This run uses the IHP SG13G2 PDK with a modified .lib file. The gates' delay, capacitance and power values were changed, so the results differ from those of the original IHP SG13G2. The other PDK files (.lef, .gds, wire RC) are unchanged.

**src/rtl/combo_sweep_ctrl.sv**
```systemverilog
// Self-test sequencer: sweeps the 4-input combo block through all 16 input
// vectors, captures its truth table and compares it against a golden table.
module combo_sweep_ctrl #(
    parameter int unsigned SETTLE   = 2,
    parameter logic [15:0] EXPECTED = 16'h0000
) (
    input  logic        clk,
    input  logic        rst,
    input  logic        start,
    input  logic        o,
    output logic        a,
    output logic        b,
    output logic        c,
    output logic        d,
    output logic        busy,
    output logic        done,
    output logic [15:0] truth_table,
    output logic        mismatch,
    output logic [3:0]  first_fail
);

    localparam int unsigned IDX_W   = 4;
    localparam int unsigned TBL_W   = 16;
    localparam int unsigned CNT_W   = (SETTLE > 1) ? $clog2(SETTLE) : 1;
    localparam logic [CNT_W-1:0] CNT_LAST = CNT_W'(SETTLE - 1);
    localparam logic [IDX_W-1:0] IDX_LAST = IDX_W'(TBL_W - 1);

    typedef enum logic [1:0] {
        IDLE  = 2'd0,
        DRIVE = 2'd1,
        DONE  = 2'd2
    } state_t;

    state_t             state_q, state_d;
    logic [IDX_W-1:0]   idx_q, idx_d;
    logic [CNT_W-1:0]   cnt_q, cnt_d;
    logic [IDX_W-1:0]   vec_q, vec_d;
    logic               busy_q, busy_d;
    logic               done_q, done_d;
    logic [TBL_W-1:0]   table_q, table_d;
    logic               mismatch_q, mismatch_d;
    logic [IDX_W-1:0]   first_fail_q, first_fail_d;

    // State register; every output is a flop loaded with its next-state value.
    always_ff @(posedge clk) begin
        if (rst) begin
            state_q      <= IDLE;
            idx_q        <= '0;
            cnt_q        <= '0;
            vec_q        <= '0;
            busy_q       <= 1'b0;
            done_q       <= 1'b0;
            table_q      <= '0;
            mismatch_q   <= 1'b0;
            first_fail_q <= '0;
        end else begin
            state_q      <= state_d;
            idx_q        <= idx_d;
            cnt_q        <= cnt_d;
            vec_q        <= vec_d;
            busy_q       <= busy_d;
            done_q       <= done_d;
            table_q      <= table_d;
            mismatch_q   <= mismatch_d;
            first_fail_q <= first_fail_d;
        end
    end

    // Next-state and next-output logic.
    always_comb begin
        state_d      = state_q;
        idx_d        = idx_q;
        cnt_d        = cnt_q;
        table_d      = table_q;
        mismatch_d   = mismatch_q;
        first_fail_d = first_fail_q;
        vec_d        = '0;
        busy_d       = 1'b0;
        done_d       = 1'b0;

        case (state_q)
            IDLE: begin
                if (start) begin
                    idx_d        = '0;
                    cnt_d        = '0;
                    table_d      = '0;
                    mismatch_d   = 1'b0;
                    first_fail_d = '0;
                    busy_d       = 1'b1;
                    state_d      = DRIVE;
                end
            end
            DRIVE: begin
                vec_d  = idx_q;
                busy_d = 1'b1;
                cnt_d  = cnt_q + CNT_W'(1);
                if (cnt_q == CNT_LAST) begin
                    table_d[idx_q] = o;
                    // First failure latches; later ones cannot displace it.
                    if ((o != EXPECTED[idx_q]) && !mismatch_q) begin
                        mismatch_d   = 1'b1;
                        first_fail_d = idx_q;
                    end
                    cnt_d = '0;
                    if (idx_q == IDX_LAST) begin
                        vec_d   = '0;
                        busy_d  = 1'b0;
                        done_d  = 1'b1;
                        state_d = DONE;
                    end else begin
                        idx_d = idx_q + IDX_W'(1);
                        vec_d = idx_q + IDX_W'(1);
                    end
                end
            end
            DONE: begin
                state_d = IDLE;
            end
            default: begin
                state_d = IDLE;
            end
        endcase
    end

    assign {d, c, b, a} = vec_q;
    assign busy         = busy_q;
    assign done         = done_q;
    assign truth_table  = table_q;
    assign mismatch     = mismatch_q;
    assign first_fail   = first_fail_q;

endmodule

```
**config.mk**
```make
export PLATFORM = ihp-sg13g2
export DESIGN_NAME = combo_sweep_ctrl
export DESIGN_NICKNAME = d
export VERILOG_FILES = /design/src/rtl/combo_sweep_ctrl.sv
export SDC_FILE = /design/constraint.sdc
export NUM_CORES = 1
export LEC_CHECK = 0
export BUFFER_PORTS_ARGS = -buffer_cell sg13g2_buf_2
export CORE_MARGIN = 20
export CORE_UTILIZATION = 30
export DETAILED_ROUTE_END_ITERATION = 10
export LIB_FILES = /design/modified/sg13g2_stdcell_typ_1p20V_25C.lib
export PLACE_DENSITY = 0.55
export SKIP_LAST_GASP = 1
export SYNTH_ARGS = -nofsm -noshare
export SYNTH_HDL_FRONTEND = slang
export SYNTH_SLANG_ARGS = --single-unit
export TNS_END_PERCENT = 100
```
**constraint.sdc**
```tcl
create_clock -name clk -period 1.7 [get_ports clk]
set_clock_uncertainty 0.1 [all_clocks]
set_input_delay 0.34 -clock clk [delete_from_list [all_inputs] [get_ports clk]]
set_output_delay 0.34 -clock clk [all_outputs]
set_load 0.02 [all_outputs]
```
**ihp-sg13g2_excerpts/config.mk**
```make
# Some lines of ihp-sg13g2/config.mk
# The design's config.mk overrides what is set with ?=.
export DONT_USE_CELLS += \
sg13g2_lgcp_1 \
sg13g2_sighold \
sg13g2_slgcp_1 \
sg13g2_dfrbp_2
export MIN_ROUTING_LAYER    ?= Metal2
export MAX_ROUTING_LAYER    ?= Metal5
```
**ihp-sg13g2_excerpts/tech.lef**
```lef
# Some lines of ihp-sg13g2/lef/sg13g2_tech.lef
LAYER Metal2
  TYPE ROUTING ;
  DIRECTION VERTICAL ;
  PITCH 0.48 ;
  WIDTH 0.20 ;
END Metal2
LAYER Metal3
  TYPE ROUTING ;
  DIRECTION HORIZONTAL ;
  PITCH 0.42 ;
  WIDTH 0.20 ;
END Metal3
LAYER Metal4
  TYPE ROUTING ;
  DIRECTION VERTICAL ;
  PITCH 0.48 ;
  WIDTH 0.20 ;
END Metal4
LAYER Metal5
  TYPE ROUTING ;
  DIRECTION HORIZONTAL ;
  PITCH 0.42 ;
  WIDTH 0.20 ;
END Metal5
# Some lines of ihp-sg13g2/lef/sg13g2_stdcell.lef
SITE CoreSite
  CLASS CORE ;
  SIZE 0.48 BY 3.78 ;
END CoreSite
```
**ihp-sg13g2_excerpts/setRC.tcl**
```tcl
# Some lines of ihp-sg13g2/setRC.tcl
# kohm/um and pF/um, for estimates until the routed wires are extracted.
set_layer_rc -layer Metal2 -resistance 2.53519E-03 -capacitance 1.69121E-04
set_layer_rc -layer Metal3 -resistance 1.54329E-03 -capacitance 1.82832E-04
set_layer_rc -layer Metal4 -resistance 6.31424E-04 -capacitance 1.66454E-04
set_layer_rc -layer Metal5 -resistance 6.84051E-04 -capacitance 8.57431E-05
set_wire_rc -signal -resistance 2.07259E-03 -capacitance 1.73072E-04
set_wire_rc -clock -resistance 2.48603E-03 -capacitance 1.44812E-04
```
**ihp-sg13g2_excerpts/modified/cells.lib**
```liberty
/* Modified .lib (not the original IHP SG13G2 values) */
/* Excerpt of the modified library that the flow read. It holds, for a selection of cell families,
   the type with the most instances after synthesis of the first run. It also covers part of the
   worst setup path after synthesis of the first run. Delay tables are given for some arcs of that
   path, cut to the rows and columns near its slews and loads. Further tables are examples, with
   their first few index points only. Other cells, attributes and tables are omitted. */
/* /design/modified/sg13g2_stdcell_typ_1p20V_25C.lib (modified) */
library (sg13g2_stdcell_typ_1p20V_25C) {
  delay_model : table_lookup;
  capacitive_load_unit (1,pf);
  leakage_power_unit : "1pW";
  time_unit : "1ns";
  voltage_unit : "1V";
  nom_voltage : 1.2;
  power_lut_template (POWER_7x7ds1) {
    variable_1 : input_transition_time;
    variable_2 : total_output_net_capacitance;
  }
  lu_table_template (TIMING_DELAY_7x7ds1) {
    variable_1 : input_net_transition;
    variable_2 : total_output_net_capacitance;
  }
  power_lut_template (passive_POWER_7x1ds1) {
    variable_1 : input_transition_time;
  }
  cell (sg13g2_a21oi_1) {
    area : 9.072;
    cell_leakage_power : 106.464;
    pin (Y) {
      direction : "output";
      function : "!((A1*A2)+B1)";
      max_capacitance : 0.3;
      timing () {
        related_pin : "A1";
        timing_sense : negative_unate;
        timing_type : combinational;
        cell_rise (TIMING_DELAY_7x7ds1) {
          index_1 ("0.0186, 0.0966, 0.174");
          index_2 ("0.001, 0.0234");
          values ( \
            "0.0600451, 0.22874", \
            "0.0929892, 0.270287", \
            "0.111023, 0.305219" \
          );
        }
      }
      internal_power () {
        related_pin : "B1";
        rise_power (POWER_7x7ds1) {
          index_1 ("0.0186, 0.0966");
          index_2 ("0.001, 0.0234, 0.039");
          values ( \
            "0.00240321, 0.0028827, 0.00283847", \
            "0.00233951, 0.00261601, 0.00266748" \
          );
        }
      }
    }
    pin (A1) {
      direction : "input";
      capacitance : 0.00259197;
      rise_capacitance : 0.00256789;
      fall_capacitance : 0.00261605;
    }
    pin (A2) {
      direction : "input";
      capacitance : 0.00262256;
      rise_capacitance : 0.00266241;
      fall_capacitance : 0.00258272;
    }
    pin (B1) {
      direction : "input";
      capacitance : 0.00247533;
      rise_capacitance : 0.00253597;
      fall_capacitance : 0.0024147;
    }
  }
  cell (sg13g2_and2_1) {
    area : 9.072;
    cell_leakage_power : 107.336;
    pin (X) {
      direction : "output";
      function : "(A*B)";
      max_capacitance : 0.3;
    }
    pin (A) {
      direction : "input";
      capacitance : 0.00221203;
      rise_capacitance : 0.0022136;
      fall_capacitance : 0.00221044;
    }
    pin (B) {
      direction : "input";
      capacitance : 0.00220642;
      rise_capacitance : 0.00225286;
      fall_capacitance : 0.00215998;
    }
  }
  cell (sg13g2_and2_2) {
    area : 10.8864;
    pin (X) {
      direction : "output";
      function : "(A*B)";
      max_capacitance : 0.6;
      timing () {
        related_pin : "A";
        timing_sense : positive_unate;
        timing_type : combinational;
        cell_rise (TIMING_DELAY_7x7ds1) {
          index_1 ("0.0186, 0.0966");
          index_2 ("0.001, 0.0468");
          values ( \
            "0.118196, 0.230266", \
            "0.170556, 0.283838" \
          );
        }
      }
    }
    pin (A) {
      direction : "input";
      capacitance : 0.00220862;
      rise_capacitance : 0.0022121;
      fall_capacitance : 0.00220513;
    }
    pin (B) {
      direction : "input";
      capacitance : 0.0022213;
      rise_capacitance : 0.00227193;
      fall_capacitance : 0.00217068;
    }
  }
  cell (sg13g2_buf_1) {
    area : 7.2576;
    cell_leakage_power : 82.7377;
    pin (X) {
      direction : "output";
      function : "A";
      max_capacitance : 0.3;
    }
    pin (A) {
      direction : "input";
      capacitance : 0.00224076;
      rise_capacitance : 0.0022698;
      fall_capacitance : 0.00221171;
    }
  }
  cell (sg13g2_buf_16) {
    area : 45.36;
    pin (X) {
      direction : "output";
      function : "A";
      max_capacitance : 4.8;
      timing () {
        related_pin : "A";
        timing_sense : positive_unate;
        timing_type : combinational;
        cell_rise (TIMING_DELAY_7x7ds1) {
          index_1 ("0.0186, 0.0966, 0.174");
          index_2 ("0.001, 0.3744, 0.624");
          values ( \
            "0.0733202, 0.170224, 0.227944", \
            "0.122629, 0.221097, 0.278695", \
            "0.154614, 0.255722, 0.313065" \
          );
        }
      }
    }
    pin (A) {
      direction : "input";
      capacitance : 0.0168794;
      rise_capacitance : 0.0171624;
      fall_capacitance : 0.0165964;
    }
  }
  cell (sg13g2_dfrbpq_1) {
    area : 48.9888;
    cell_leakage_power : 459.464;
    pin (Q) {
      direction : "output";
      function : "IQ";
      max_capacitance : 0.3;
      timing () {
        related_pin : "CLK";
        timing_sense : non_unate;
        timing_type : rising_edge;
        cell_rise (TIMING_DELAY_7x7ds1) {
          index_1 ("0.0186, 0.0966");
          index_2 ("0.001, 0.0234, 0.039");
          values ( \
            "0.24072, 0.341196, 0.407903", \
            "0.29858, 0.399941, 0.466826" \
          );
        }
      }
    }
    pin (CLK) {
      direction : "input";
      capacitance : 0.00240962;
      rise_capacitance : 0.00258333;
      fall_capacitance : 0.00220696;
      internal_power () {
        rise_power (passive_POWER_7x1ds1) {
          index_1 ("0.0186, 0.0966");
          values ( \
            "0.00894791, 0.00863501" \
          );
        }
      }
    }
    pin (D) {
      direction : "input";
      capacitance : 0.00123507;
      rise_capacitance : 0.00122629;
      fall_capacitance : 0.00124386;
    }
    pin (RESET_B) {
      direction : "input";
      capacitance : 0.00442539;
      rise_capacitance : 0.00443403;
      fall_capacitance : 0.00441819;
    }
    ff (IQ,IQN) {
      clear : "RESET_B'";
      clocked_on : "CLK";
      next_state : "D";
    }
  }
  cell (sg13g2_inv_1) {
    area : 5.4432;
    cell_leakage_power : 94.5048;
    pin (Y) {
      direction : "output";
      function : "!(A)";
      max_capacitance : 0.3;
      timing () {
        related_pin : "A";
        timing_sense : negative_unate;
        timing_type : combinational;
        cell_rise (TIMING_DELAY_7x7ds1) {
          index_1 ("0.0186, 0.0966, 0.174");
          index_2 ("0.001, 0.0234");
          values ( \
            "0.0368108, 0.151965", \
            "0.0713018, 0.228008", \
            "0.0885321, 0.288244" \
          );
        }
      }
    }
    pin (A) {
      direction : "input";
      capacitance : 0.0025807;
      rise_capacitance : 0.00262728;
      fall_capacitance : 0.00253414;
    }
  }
  cell (sg13g2_nand3_1) {
    area : 9.072;
    cell_leakage_power : 126.418;
    pin (Y) {
      direction : "output";
      function : "!(A*B*C)";
      max_capacitance : 0.3;
      timing () {
        related_pin : "B";
        timing_sense : negative_unate;
        timing_type : combinational;
        cell_fall (TIMING_DELAY_7x7ds1) {
          index_1 ("0.0186, 0.0966");
          index_2 ("0.001, 0.0234");
          values ( \
            "0.0714418, 0.252782", \
            "0.106263, 0.298907" \
          );
        }
      }
    }
    pin (A) {
      direction : "input";
      capacitance : 0.00224622;
      rise_capacitance : 0.00227428;
      fall_capacitance : 0.00221816;
    }
    pin (B) {
      direction : "input";
      capacitance : 0.0023474;
      rise_capacitance : 0.00242963;
      fall_capacitance : 0.00226517;
    }
    pin (C) {
      direction : "input";
      capacitance : 0.00232375;
      rise_capacitance : 0.0024182;
      fall_capacitance : 0.00222931;
    }
  }
  cell (sg13g2_nor2_1) {
    area : 7.2576;
    cell_leakage_power : 79.6066;
    pin (Y) {
      direction : "output";
      function : "!(A+B)";
      max_capacitance : 0.3;
      timing () {
        related_pin : "A";
        timing_sense : negative_unate;
        timing_type : combinational;
        cell_rise (TIMING_DELAY_7x7ds1) {
          index_1 ("0.0186, 0.0966");
          index_2 ("0.001, 0.0234, 0.039");
          values ( \
            "0.0411089, 0.169459, 0.257442", \
            "0.0642984, 0.199959, 0.288239" \
          );
        }
      }
    }
    pin (A) {
      direction : "input";
      capacitance : 0.00291905;
      rise_capacitance : 0.00289169;
      fall_capacitance : 0.00294641;
    }
    pin (B) {
      direction : "input";
      capacitance : 0.0028023;
      rise_capacitance : 0.00287306;
      fall_capacitance : 0.00273153;
    }
  }
  cell (sg13g2_o21ai_1) {
    area : 9.072;
    cell_leakage_power : 87.3816;
    pin (Y) {
      direction : "output";
      function : "!((A1+A2)*B1)";
      max_capacitance : 0.3;
      timing () {
        related_pin : "A1";
        timing_sense : negative_unate;
        timing_type : combinational;
        cell_rise (TIMING_DELAY_7x7ds1) {
          index_1 ("0.0186, 0.0966, 0.174");
          index_2 ("0.001, 0.0234");
          values ( \
            "0.0842203, 0.28177", \
            "0.120139, 0.3226", \
            "0.143494, 0.357544" \
          );
        }
      }
      internal_power () {
        related_pin : "B1";
        rise_power (POWER_7x7ds1) {
          index_1 ("0.0186, 0.0966, 0.174");
          index_2 ("0.001, 0.0234, 0.039");
          values ( \
            "0.00246838, 0.00321691, 0.0032058", \
            "0.00224484, 0.0028729, 0.0029297", \
            "0.00246096, 0.00266206, 0.0028608" \
          );
        }
      }
    }
    pin (A1) {
      direction : "input";
      capacitance : 0.0034727;
      rise_capacitance : 0.00356811;
      fall_capacitance : 0.00337729;
    }
    pin (A2) {
      direction : "input";
      capacitance : 0.00344082;
      rise_capacitance : 0.00363337;
      fall_capacitance : 0.00324827;
    }
    pin (B1) {
      direction : "input";
      capacitance : 0.00330592;
      rise_capacitance : 0.00339861;
      fall_capacitance : 0.00321323;
    }
  }
  cell (sg13g2_tiehi) {
    area : 7.2576;
    cell_leakage_power : 76.6473;
    pin (L_HI) {
      direction : "output";
      function : "1";
    }
  }
  cell (sg13g2_xnor2_1) {
    area : 14.5152;
    cell_leakage_power : 165.552;
    pin (Y) {
      direction : "output";
      function : "!(A^B)";
      max_capacitance : 0.3;
      timing () {
        related_pin : "A";
        timing_sense : non_unate;
        timing_type : combinational;
        cell_rise (TIMING_DELAY_7x7ds1) {
          index_1 ("0.0186, 0.0966");
          index_2 ("0.001, 0.0234, 0.039");
          values ( \
            "0.0712589, 0.244204, 0.362015", \
            "0.107339, 0.286344, 0.404631" \
          );
        }
      }
    }
    pin (A) {
      direction : "input";
      capacitance : 0.0053407;
      rise_capacitance : 0.00537223;
      fall_capacitance : 0.00530917;
    }
    pin (B) {
      direction : "input";
      capacitance : 0.00483389;
      rise_capacitance : 0.00485413;
      fall_capacitance : 0.00481366;
    }
  }
}
```
# results with the modified .lib
## After elaboration in Yosys (flattened, before gate mapping)

Memories as Yosys holds them, arrays and structs flattened. A register that Yosys moved wholly into a read port is not among the register bits.
Cells that the tools add are included.

| storage, ports and cells | value |
|---|---|
| flip-flop bits (word level) | 34 |
| latch bits | 0 |
| RAM bits | 0 |
| ROM bits | 16 |
| input bits | 4 |
| word-level logic and storage cells | 69 |
| memories kept | 1 |

Memory list:

| memory | words | width | rd ports | clocked after Yosys merged registers in | write ports | line | text |
|---|---|---|---|---|---|---|---|
| (name not given) | 16 | 1 | 1 | 1 | 0 | 100 | `if ((o != EXPECTED[idx_q]) && !mismatch_q) begin` |

| cells by class | value |
|---|---|
| add/sub/neg operators | 2 |
| $mul | 0 |
| divide/modulo/power cells | 0 |
| magnitude comparators | 2 |
| equality and inequality tests | 8 |
| shift-type cells | 0 |
| muxes and demuxes | 33 |
| bitwise logic cells | 2 |
| reductions and logical operators | 12 |

Operators with widths:

| operator | count |
|---|---|
| 4-bit 2-to-1 mux | 9 |
| 16-bit 2-to-1 mux | 2 |
| 16-bit case mux with 2 select lines | 1 |
| 16-bit bitwise mux | 1 |
| 4-bit case mux with 2 select lines | 2 |
| 1-bit 2-to-1 mux | 10 |
| 2-bit inequality test (second input constant) | 5 |
| 4-bit AND reduction | 2 |
| 2-bit 2-to-1 mux | 3 |
| 1-bit case mux with 2 select lines | 3 |
| 3-bit AND reduction | 2 |
| 4-bit by 5-bit < comparator with 1-bit output (second input constant) | 1 |
| 4-bit by 1-bit adder with 4-bit output (second input constant) | 1 |
| 1-bit demux with 4-bit select | 1 |
| 4-bit == test (second input constant) | 1 |
| 4-bit by 1-bit greater-or-equal comparator with 1-bit output (second input constant) | 1 |
| 2-bit case mux with 2 select lines | 1 |
| 3-bit OR reduction | 1 |
| 2-bit by 1-bit == test with 1-bit output (second input constant) | 1 |
| 1-bit logical AND | 2 |
| 2-bit logical NOT | 1 |
| 1-bit inverter | 2 |
| 2-bit AND reduction | 1 |
| 2-bit nonzero test | 1 |
| other kinds (4) | 4 |

## Longest topological paths before layout

Gate-level depths: netlist of the first run.

| logic depth | value |
|---|---|
| depth in word-level cells | 7 |
| depth in mapped cells | 7 |

## Worst setup path after synthesis of the first run

Ideal clock, no wire load.

| path | value |
|---|---|
| path kind | reg2reg |
| from | register cnt_q |
| to | register table_q[8], in the netlist truth_table[8] |
| arrival | 1.126 ns |
| data required time | 1.397 ns |
| setup slack | 0.271 ns |
| cell stages (with the launch flop) | 8 |
| buffers on the path | 3 |
| period minus slack after synthesis | 1.429 ns |
| cells stage by stage | dfrbpq_1 > buf_16 > and2_2 > and2_2 > buf_8 > buf_16 > nand3_1 > a21oi_1 |

| between the ends | value |
|---|---|
| cells in the longest elaborated chain, start to end | 2 |

Ends and longest elaborated chain:

| item | line | text |
|---|---|---|
| start, declared | 36 | `logic [CNT_W-1:0] cnt_q, cnt_d;` |
| start signal, assigned | 59 | `cnt_q <= cnt_d;` |
| 2-bit inequality test (no line) | - |  |
| 3-bit AND reduction (no line) | - |  |
| end signal, assigned | 63 | `table_q <= table_d;` |
| end, declared | 40 | `logic [TBL_W-1:0] table_q, table_d;` |

No other way between the ends.
A chain may end at the register's enable or synchronous reset.

## Worst setup path in the final report of the first run

| path | value |
|---|---|
| from | register idx_q[0] |
| to | register idx_q[0] |

| between the ends | value |
|---|---|
| cells in the longest elaborated chain, start to end | 4 |

Ends and longest elaborated chain:

| item | line | text |
|---|---|---|
| start, declared | 35 | `logic [IDX_W-1:0] idx_q, idx_d;` |
| start signal, assigned | 58 | `idx_q <= idx_d;` |
| 4-bit by 1-bit adder with 4-bit output | 111 | `idx_d = idx_q + IDX_W'(1);` |
| 4-bit 2-to-1 mux | 105 | `if (idx_q == IDX_LAST) begin` |
| 4-bit 2-to-1 mux | 97 | `if (cnt_q == CNT_LAST) begin` |
| 4-bit case mux with 2 select lines | 81 | `case (state_q)` |

Several ways; a longest one is shown, not always the timed one. The select of a mux whose other input is x is not followed.

## Use of the excerpt's cells after synthesis of the first run

Cells by type:

| cell | count | total area (um^2) |
|---|---|---|
| a21oi_1 | 44 | 399.2 |
| dfrbpq_1 | 34 | 1665.6 |
| o21ai_1 | 25 | 226.8 |
| nand3_1 | 17 | 154.2 |
| nor2_1 | 9 | 65.3 |
| buf_1 | 5 | 36.3 |
| and2_1 | 4 | 36.3 |
| xnor2_1 | 3 | 43.5 |
| inv_1 | 3 | 16.3 |
| buf_16 | 2 | 90.7 |
| and2_2 | 2 | 21.8 |
| tiehi | 1 | 7.3 |
| other types (15) | 43 | 489.9 |
| all cells | 192 | 3253.2 |

## Slew, load and delay along the worst setup path after synthesis of the first run

Ideal clock, no wire load.

| start of the path | value |
|---|---|
| path kind | reg2reg |
| launch clock arrival | 0.0000 ns |

Arc by arc:

| cell | pins | transitions | input transition (ns) | load capacitance (pF) | cell delay (ns) | output arrival (ns) |
|---|---|---|---|---|---|---|
| dfrbpq_1 | CLK -> Q | rise -> rise | 0.0000 | 0.0172 | 0.2993 | 0.2993 |
| buf_16 | A -> X | rise -> rise | 0.1220 | 0.0300 | 0.1408 | 0.4401 |
| and2_2 | A -> X | rise -> rise | 0.0345 | 0.0072 | 0.1440 | 0.5841 |
| and2_2 | B -> X | rise -> rise | 0.0494 | 0.0086 | 0.1622 | 0.7462 |
| buf_8 | A -> X | rise -> rise | 0.0552 | 0.0293 | 0.1111 | 0.8573 |
| buf_16 | A -> X | rise -> rise | 0.0388 | 0.0230 | 0.0918 | 0.9492 |
| nand3_1 | B -> Y | rise -> fall | 0.0271 | 0.0026 | 0.0884 | 1.0376 |
| a21oi_1 | A1 -> Y | fall -> rise | 0.0812 | 0.0012 | 0.0882 | 1.1258 |

| end of the path | value |
|---|---|
| arrival | 1.1258 ns |
| data required time | 1.3970 ns |
| setup slack | 0.2712 ns |

# results with the modified .lib
==> impl_table.tex, run 1 <==
\begin{tabular}{lr}
\hline
Metric & Value \\
\hline
\multicolumn{2}{l}{\textbf{Setup path}} \\
\quad Endpoint required time on the critical path & around 1.7 ns \\
\quad Worst reg2reg path endpoint & idx\_q[0] \\
\quad Buf+Inv Stages, Crit Path & 0 \\
\quad Count of cell instances traversed by the critical path & 4 \\
\quad CP max FO & 8 \\
\quad Largest stage delay on the critical path & about 0.45 ns \\
\quad Crit. Startpoint & idx\_q[0] \\
\quad Reg-to-reg startpoint & idx\_q[0] \\
\quad Endpoint kind of the worst setup timing path & flip-flop \\
\quad CP Launch Type & flip-flop \\
\quad Slowest cell on the critical path & dfrbpq\_1 \\
\quad Depth of the worst register-to-register path & 4 \\
\quad Cell chain of the critical path & and4\_1 > a221oi\_1 > and2\_1 > nor3\_1 \\
\quad Capture point of the critical path & idx\_q[0] \\
\quad Register-to-register setup slack & 0.13 ns \\
\quad Family of cells with the greatest summed delay on the critical path & simple AND/OR/NAND/NOR gates \\
\quad Data arrival at the endpoint of the critical path & 1.56 ns \\
\quad Critical Setup Path Class & reg -> reg \\
\multicolumn{2}{l}{\textbf{Floorplanning}} \\
\quad Number of placement rows & 26 \\
\quad Die width & between 100 and 150 um \\
\quad Tapcells inserted & 0 \\
\quad Effective utilization at floorplan & 31.9\% \\
\quad Number of top-level pins & 31 \\
\quad Full die area & approximately 21000 um2 \\
\quad Vertical die dimension & approximately 140 um \\
\quad Core box area & around 10000 um2 \\
\multicolumn{2}{l}{\textbf{Final layout}} \\
\quad Total Nets Final & roughly 270 \\
\quad Count of antenna diodes in the layout & 0 \\
\quad Fraction of layout cells with a size suffix above 1 & 20.5\% \\
\quad P\&R area growth vs syn & 17.4\% \\
\quad Final std cells w/o fill & around 270 \\
\multicolumn{2}{l}{\textbf{Power}} \\
\quad Power dissipated by switching net loads & around 0.25 mW \\
\quad Leakage & around 520 nW \\
\quad Ratio of total power to cell area & approximately 380 nW/um2 \\
\quad Combinational group share of total power & under 10\% \\
\quad Portion of total power attributed to sequential cells & about three fifths \\
\quad Worst ir drop on vdd & 2.55 mV \\
\quad Internal power component & 1.19 mW \\
\quad Power share of the clock group & between 30\% and 40\% \\
\quad Sw Share & roughly 17\% \\
\multicolumn{2}{l}{\textbf{Route}} \\
\quad Average detailed-routed wire length per instance & 22.9 um \\
\quad Detailed Routing Iterations Pass 1 & 4 \\
\quad DRC marker count from the first detailed-route iteration & 87 \\
\quad Via count & $\sim$1500 \\
\quad Post-route DRC & 0 \\
\quad Routed wire length & between 6 and 7 mm \\
\quad Number of nets with antenna violations after detailed routing & 0 \\
\quad Number of vias per cell & $\sim$5.6 \\
\multicolumn{2}{l}{\textbf{Clock network}} \\
\quad Level count of the clock H-tree & 3 \\
\quad CTS Buf Count & 9 \\
\quad Maximum buffer depth of the clock tree & 2 \\
\quad TritonCTS clock tree & done \\
\quad Root buffer selected by CTS & buf\_4 \\
\quad Post-CTS setup buffers & 0 \\
\quad Number of sinks handled by clock tree synthesis & 34 \\
\quad Clock-pin slew reported for the worst setup and hold paths after clock tree synthesis & roughly 0.06 ns \\
\quad Clock latency on the worst-skew pair & 0.31 ns \\
\quad Hold-fix buffer count after cts & 0 \\
\quad Number of gates resized after CTS & 0 \\
\multicolumn{2}{l}{\textbf{Timing}} \\
\quad Transition time of the tightest slew-check pin & between 0.2 and 0.3 ns \\
\quad Maximum clock frequency & 0.638 GHz \\
\quad Pins Over Slew Limit & 0 \\
\quad Accumulated negative setup slack & 0 ns \\
\quad Post-layout minimum cycle time & roughly 1.6 ns \\
\quad Number of hold violations in the final report & 0 \\
\quad Max-fanout violation count & 0 \\
\quad Final setup violation count & 0 \\
\quad Crit path setup slack, layout & $\sim$0.13 ns \\
\quad Portion of the clock cycle consumed by the worst path in the final layout & 92.2\% \\
\quad Relative max-transition margin & between 80\% and 90\% \\
\quad Unrepaired setup endpoints after global routing & no \\
\quad Worst hold-check slack & between 0.15 and 0.2 ns \\
\multicolumn{2}{l}{\textbf{Job}} \\
\quad Max-capacitance violation count & 0 \\
\multicolumn{2}{l}{\textbf{Placed design}} \\
\quad Routability congestion estimate from global placement & around 0.49 \\
\quad Placed wire-length estimate after detailed placement & 4.84 mm \\
\quad Port buffer count & 30 \\
\quad Worst slack after detailed placement & 0.133 ns \\
\quad Placed instance count & around 260 \\
\multicolumn{2}{l}{\textbf{Synth}} \\
\quad Yosys top cell area share & about half \\
\quad Cell taking the most area after synthesis & dfrbpq\_1 \\
\quad Share of the yosys chip area belonging to registers & between 50 and 60\% \\
\quad Most used flip-flop cell after synthesis & dfrbpq\_1 \\
\quad Warnings, synthesis & 1 \\
\quad Average cell area after synthesis & between 15 and 20 um2 \\
\quad Synthesized instance count & 192 \\
\quad Cells taking the most area after synthesis & dfrbpq\_1, a21oi\_1, o21ai\_1 \\
\quad Most common cell in the netlist & a21oi\_1 \\
\quad Mapped cell area & between 3000 and 4000 um2 \\
\quad Most used standard cells in the synthesized netlist & a21oi\_1, dfrbpq\_1, o21ai\_1 \\
\quad Synthesis-stage register bit count & 34 \\
\quad Cell variety after synth & 27 \\
\multicolumn{2}{l}{\textbf{Global routing}} \\
\quad Pin count of the biggest net entering global routing & 9 \\
\quad Vias in the first global route & about 1600 \\
\quad First-pass GRT wire length & approximately 10 mm \\
\quad Overall track demand over capacity in global routing & 4.38\% \\
\quad Number of antenna violations at the first check in global routing & 0 \\
\quad Total overflow reported by the global router & 0 \\
\multicolumn{2}{l}{\textbf{Run status}} \\
\quad Status & completed \\
\multicolumn{2}{l}{\textbf{Min path}} \\
\quad Hold Crit Class & in -> reg \\
\hline
\end{tabular}
==> final cells by class <==
type,count,area (um2)
Clock inverter,6,32.7
Fill cell,689,6370
Sequential cell,34,1670
Timing Repair Buffer,50,425
Clock buffer,9,131
Multi-Input combinational cell,137,1300
Tie cell,34,247
Inverter,3,16.3
==> cells by family after synthesis <==
family | synth area share [%]
compound gates | 20.5
xor+xnor | 1.34
buf+inv | 8.76
flops | 51.2
other cells | 0.223
simple gates | 18.0
==> power groups by stage <==
stage               clock (mW)  combinational [mW]  sequential [mW]
CTS                      0.467              0.0940            0.885
detailed placement           0              0.0936            0.898
floorplan                    0              0.0836            0.899
finish                   0.453              0.0956            0.886
global placement             0              0.0935            0.898
global route             0.501               0.106            0.885
==> placed cells by master (no fill, tap or decap) <==
cell type and n:
nand4_1 5, buf_2 34, xnor2_1 3, dfrbpq_2 1, nand2_2 1, a221oi_1 1, o21ai_1 25, and2_1 4
and4_1 1, nand2b_1 3, nor2b_1 3, inv_1 9, nor2_2 2, buf_4 9, a21o_1 2, nor2b_2 5
nand2_1 4, nor3_1 4, nor2_1 9, and2_2 2, nand3_1 17, dfrbpq_1 33, buf_1 16, tiehi 34
nand2b_2 2, a21oi_1 44
==> stage by stage <==
| step | instance area (um2) | util, % | power [mW] |
|---|---|---|---|
| 3_5_place_dp | 3650 | 35.8 | 0.992 |
| 2_1_floorplan | 3490 | - | 0.983 |
| 6_report | 3820 | 37.5 | 1.43 |
| 4_1_cts | 3810 | 37.4 | 1.45 |
| 3_3_place_gp | 3650 | 35.8 | 0.992 |
| 5_1_grt | 3820 | 37.5 | 1.49 |
==> metal layers <==
metal   wire length [um]  vias up  GRT usage [%]
Metal3              2810       26           6.79
Metal1                 -      827              -
Metal5                 0        -              0
Metal4               171        0          0.241
Metal2              3280      682           11.0
==> registers in the layout, summed over array words and instances (netlist names) <==
signal / cells
truth_table: 16
busy: 1
done: 1
state_q: 2
mismatch: 1
first_fail: 4
idx_q: 4
vec_q: 4
cnt_q: 1
==> worst min path at each step <==
stage	startpoint	to	slack, ns	depth (start not counted)
floorplan	mismatch	mismatch	0.39	2
finish	rst	truth_table[14]	0.17	2
global placement	truth_table[5]	truth_table[5]	0.35	2
detailed placement	truth_table[8]	truth_table[8]	0.35	2
CTS	rst	truth_table[12]	0.17	2
global route	rst	truth_table[12]	0.15	2
Power figures use the tool's default switching activity.
==> inputs of run 2 (changes only) <==
--- a/config.mk
+++ b/config.mk
@@ -11,6 +11,7 @@
 export DETAILED_ROUTE_END_ITERATION = 10
 export LIB_FILES = /design/modified/sg13g2_stdcell_typ_1p20V_25C.lib
 export PLACE_DENSITY = 0.55
+export SETUP_SLACK_MARGIN = 0.2
 export SKIP_LAST_GASP = 1
 export SYNTH_ARGS = -nofsm -noshare
 export SYNTH_HDL_FRONTEND = slang
# results with the modified .lib
==> impl_table.tex, run 2 (same netlist as run 1, synthesis figures left out) <==
\begin{tabular}{lr}
\hline
Metric & Value \\
\hline
\multicolumn{2}{l}{\textbf{Run status}} \\
\quad Status & completed \\
\multicolumn{2}{l}{\textbf{Final layout}} \\
\quad Flip-flop count of the largest register after layout & 16 (unchanged) \\
\quad Count of antenna diodes in the layout & 0 (unchanged) \\
\quad Most common cell after layout, fill and taps aside & a21oi\_1 \\
\quad Most frequent cells in the layout & a21oi\_1, buf\_2, tiehi \\
\quad Total Nets Final & 287 (+5.1\%) \\
\quad P\&R area growth vs syn & 23.3\% \\
\quad Final std cells w/o fill & 287 (+5.1\%) \\
\quad Fraction of layout cells with a size suffix above 1 & 25.4\% (+4.9 points) \\
\multicolumn{2}{l}{\textbf{Global routing}} \\
\quad Total overflow reported by the global router & 0 (unchanged) \\
\quad Pin count of the biggest net entering global routing & 9 (unchanged) \\
\quad First-pass GRT wire length & 10.3 mm (+0.99\%) \\
\quad Metal4 Usage GRT & 0.219\% (-0.022 points) \\
\quad GR Util Metal2 & 11.2\% (+0.22 points) \\
\quad Overall track demand over capacity in global routing & 4.42\% (+0.047 points) \\
\quad Vias in the first global route & 1649 (+0.12\%) \\
\quad Routing usage on Metal3 & 6.81\% (+0.017 points) \\
\quad Number of antenna violations at the first check in global routing & 0 (unchanged) \\
\quad GR peak layer & Metal2 \\
\multicolumn{2}{l}{\textbf{Timing}} \\
\quad Number of hold violations in the final report & 0 (unchanged) \\
\quad Transition time of the tightest slew-check pin & 0.275 ns (-0.0133 ns) \\
\quad Accumulated negative setup slack & 0 ns (unchanged) \\
\quad Unrepaired setup endpoints after global routing & yes \\
\quad Final setup violation count & 0 (unchanged) \\
\quad Maximum clock frequency & 0.685 GHz (+7.3\%) \\
\quad Relative max-transition margin & 89.0\% (+0.53 points) \\
\quad Max-fanout violation count & 0 (unchanged) \\
\quad Crit path setup slack, layout & 0.240 ns (+0.107 ns) \\
\quad Post-layout minimum cycle time & 1.46 ns (-0.107 ns) \\
\quad Pins Over Slew Limit & 0 (unchanged) \\
\quad Portion of the clock cycle consumed by the worst path in the final layout & 85.9\% (-6.3 points) \\
\multicolumn{2}{l}{\textbf{Route}} \\
\quad Post-route DRC & 0 (unchanged) \\
\quad Via count & 1599 (+4.2\%) \\
\quad Routed wire length on Metal4 & 179 um (+4.7\%) \\
\quad Average detailed-routed wire length per instance & 22.7 um (-1.2\%) \\
\quad Routed wire length & 6.51 mm (+3.9\%) \\
\quad Detailed Routing Iterations Pass 1 & 4 (unchanged) \\
\quad Metal2 layer wirelength in the final routing & 3.45 mm (+5.0\%) \\
\quad DRC marker count from the first detailed-route iteration & 100 (+15\%) \\
\quad Metal3 wire len & 2.88 mm (+2.6\%) \\
\quad Number of nets with antenna violations after detailed routing & 0 (unchanged) \\
\quad Number of vias per cell & 5.57 (-0.91\%) \\
\multicolumn{2}{l}{\textbf{Placed design}} \\
\quad Worst slack after detailed placement & 0.133 ns (unchanged) \\
\quad Routability congestion estimate from global placement & 0.487 (unchanged) \\
\quad Placed instance count & 258 (unchanged) \\
\quad Placed wire-length estimate after detailed placement & 4.84 mm (unchanged) \\
\quad Port buffer count & 30 (unchanged) \\
\multicolumn{2}{l}{\textbf{Power}} \\
\quad Combinational group share of total power & 8.3\% (+1.6 points) \\
\quad Leakage & 500 nW (-3.1\%) \\
\quad Worst ir drop on vdd & 3.15 mV (+24\%) \\
\quad Sw Share & 17.3\% (+0.11 points) \\
\quad Power share of the clock group & 31.1\% (-0.5 points) \\
\quad Ratio of total power to cell area & 365 nW/um2 (-2.9\%) \\
\quad Portion of total power attributed to sequential cells & 60.6\% (-1.1 points) \\
\quad Internal power component & 1.21 mW (+1.9\%) \\
\quad Pwr Total & 1.46 mW (+2.0\%) \\
\quad Power dissipated by switching net loads & 0.253 mW (+2.7\%) \\
\multicolumn{2}{l}{\textbf{Setup path}} \\
\quad CP Launch Type & flip-flop \\
\quad Endpoint kind of the worst setup timing path & flip-flop \\
\quad Data arrival at the endpoint of the critical path & 1.47 ns (-0.09 ns) \\
\quad Endpoint required time on the critical path & 1.71 ns (about the same) \\
\quad Critical Setup Path Class & reg -> reg \\
\quad CP max FO & 8 (unchanged) \\
\multicolumn{2}{l}{\textbf{Floorplanning}} \\
\quad Vertical die dimension & 144 um (unchanged) \\
\quad Number of top-level pins & 31 (unchanged) \\
\quad Number of placement rows & 26 (unchanged) \\
\quad Core box area & 10200 um2 (unchanged) \\
\quad Tapcells inserted & 0 (unchanged) \\
\quad Effective utilization at floorplan & 31.9\% (unchanged) \\
\quad Die width & 144 um (unchanged) \\
\quad Full die area & 20800 um2 (unchanged) \\
\multicolumn{2}{l}{\textbf{Clock network}} \\
\quad TritonCTS clock tree & done \\
\quad Root buffer selected by CTS & buf\_4 \\
\quad CTS Buf Count & 9 (unchanged) \\
\quad Clock-pin slew reported for the worst setup and hold paths after clock tree synthesis & 0.06 ns (about the same) \\
\quad Maximum buffer depth of the clock tree & 2 (unchanged) \\
\quad Level count of the clock H-tree & 3 (unchanged) \\
\quad Clock latency on the worst-skew pair & 0.31 ns (about the same) \\
\quad Number of sinks handled by clock tree synthesis & 34 (unchanged) \\
\multicolumn{2}{l}{\textbf{Min path}} \\
\quad Hold Crit Class & in -> reg \\
\multicolumn{2}{l}{\textbf{Job}} \\
\quad Max-capacitance violation count & 0 (unchanged) \\
\hline
\end{tabular}
==> run 2: changes by cell type in the layout (fill, tap and decap cells not counted), moves of 2 or more <==
cell,delta
buf_8,+3
buf_4,+2
dfrbpq_2,+6
a21oi_1,-2
a21oi_2,+2
dfrbpq_1,-6
buf_1,+8
==> run 2: path summary, 6_finish.rpt <==
path / to / slack, ns / cells after the start / startpoint
hold / removal: truth_table[14] / 0.17 / 2 / rst
hold reg to reg: truth_table[9] / 0.36 / 2 / truth_table[9]
setup / recovery: truth_table[0] / 0.24 / 5 / state_q[0]
setup reg to reg: truth_table[0] / 0.24 / 5 / state_q[0]
==> run 2: metrics by stage <==
stage	hold slack, ns	utilization [%]	cell area, um2
global route	0.152	39.4	4010
floorplan	0.395	-	3490
CTS	0.168	38.0	3870
detailed placement	0.351	35.8	3650
finish	0.171	39.4	4010
global placement	0.352	35.8	3650
==> run 2: layer usage <==
layer	up-vias	share of wire, %
Metal1	853	-
Metal2	723	53
Metal3	23	44
Metal4	0	2.8
Metal5	-	0
==> run 2: power by group through the flow <==
stage	combinational, mW	clock, mW	sequential, mW
floorplan	0.0836	0	0.899
global placement	0.0935	0	0.898
detailed placement	0.0936	0	0.898
CTS	0.101	0.467	0.885
global route	0.132	0.502	0.886
finish	0.121	0.455	0.887
==> run 2: worst max-delay path: stages, from the launching register on <==
cell and delay (ns):
dfrbpq_2 0.34, nand2b_2 0.20, a21o_2 0.25, buf_8 0.15, o21ai_1 0.13, a21oi_2 0.10
==> run 2: final cells by class <==
class                      count  area [um2]
fill                         689        6180
sequential                    34        1680
multi-input combinational    137        1310
timing repair buffer          64         591
tie                           34         247
clock buffer                   9         131
clock inverter                 6        32.7
inverter                       3        18.1
==> run 2: timing repair <==
| action | CTS | global route |
|---|---|---|
| hold buffers | 0 | 0 |
| setup buffers | 3 | 11 |
| pin swaps | 2 | 29 |
| hold endpoints to repair | 0 | 0 |
| gates resized for setup | 10 | 14 |
| setup endpoints to repair | 27 | 25 |
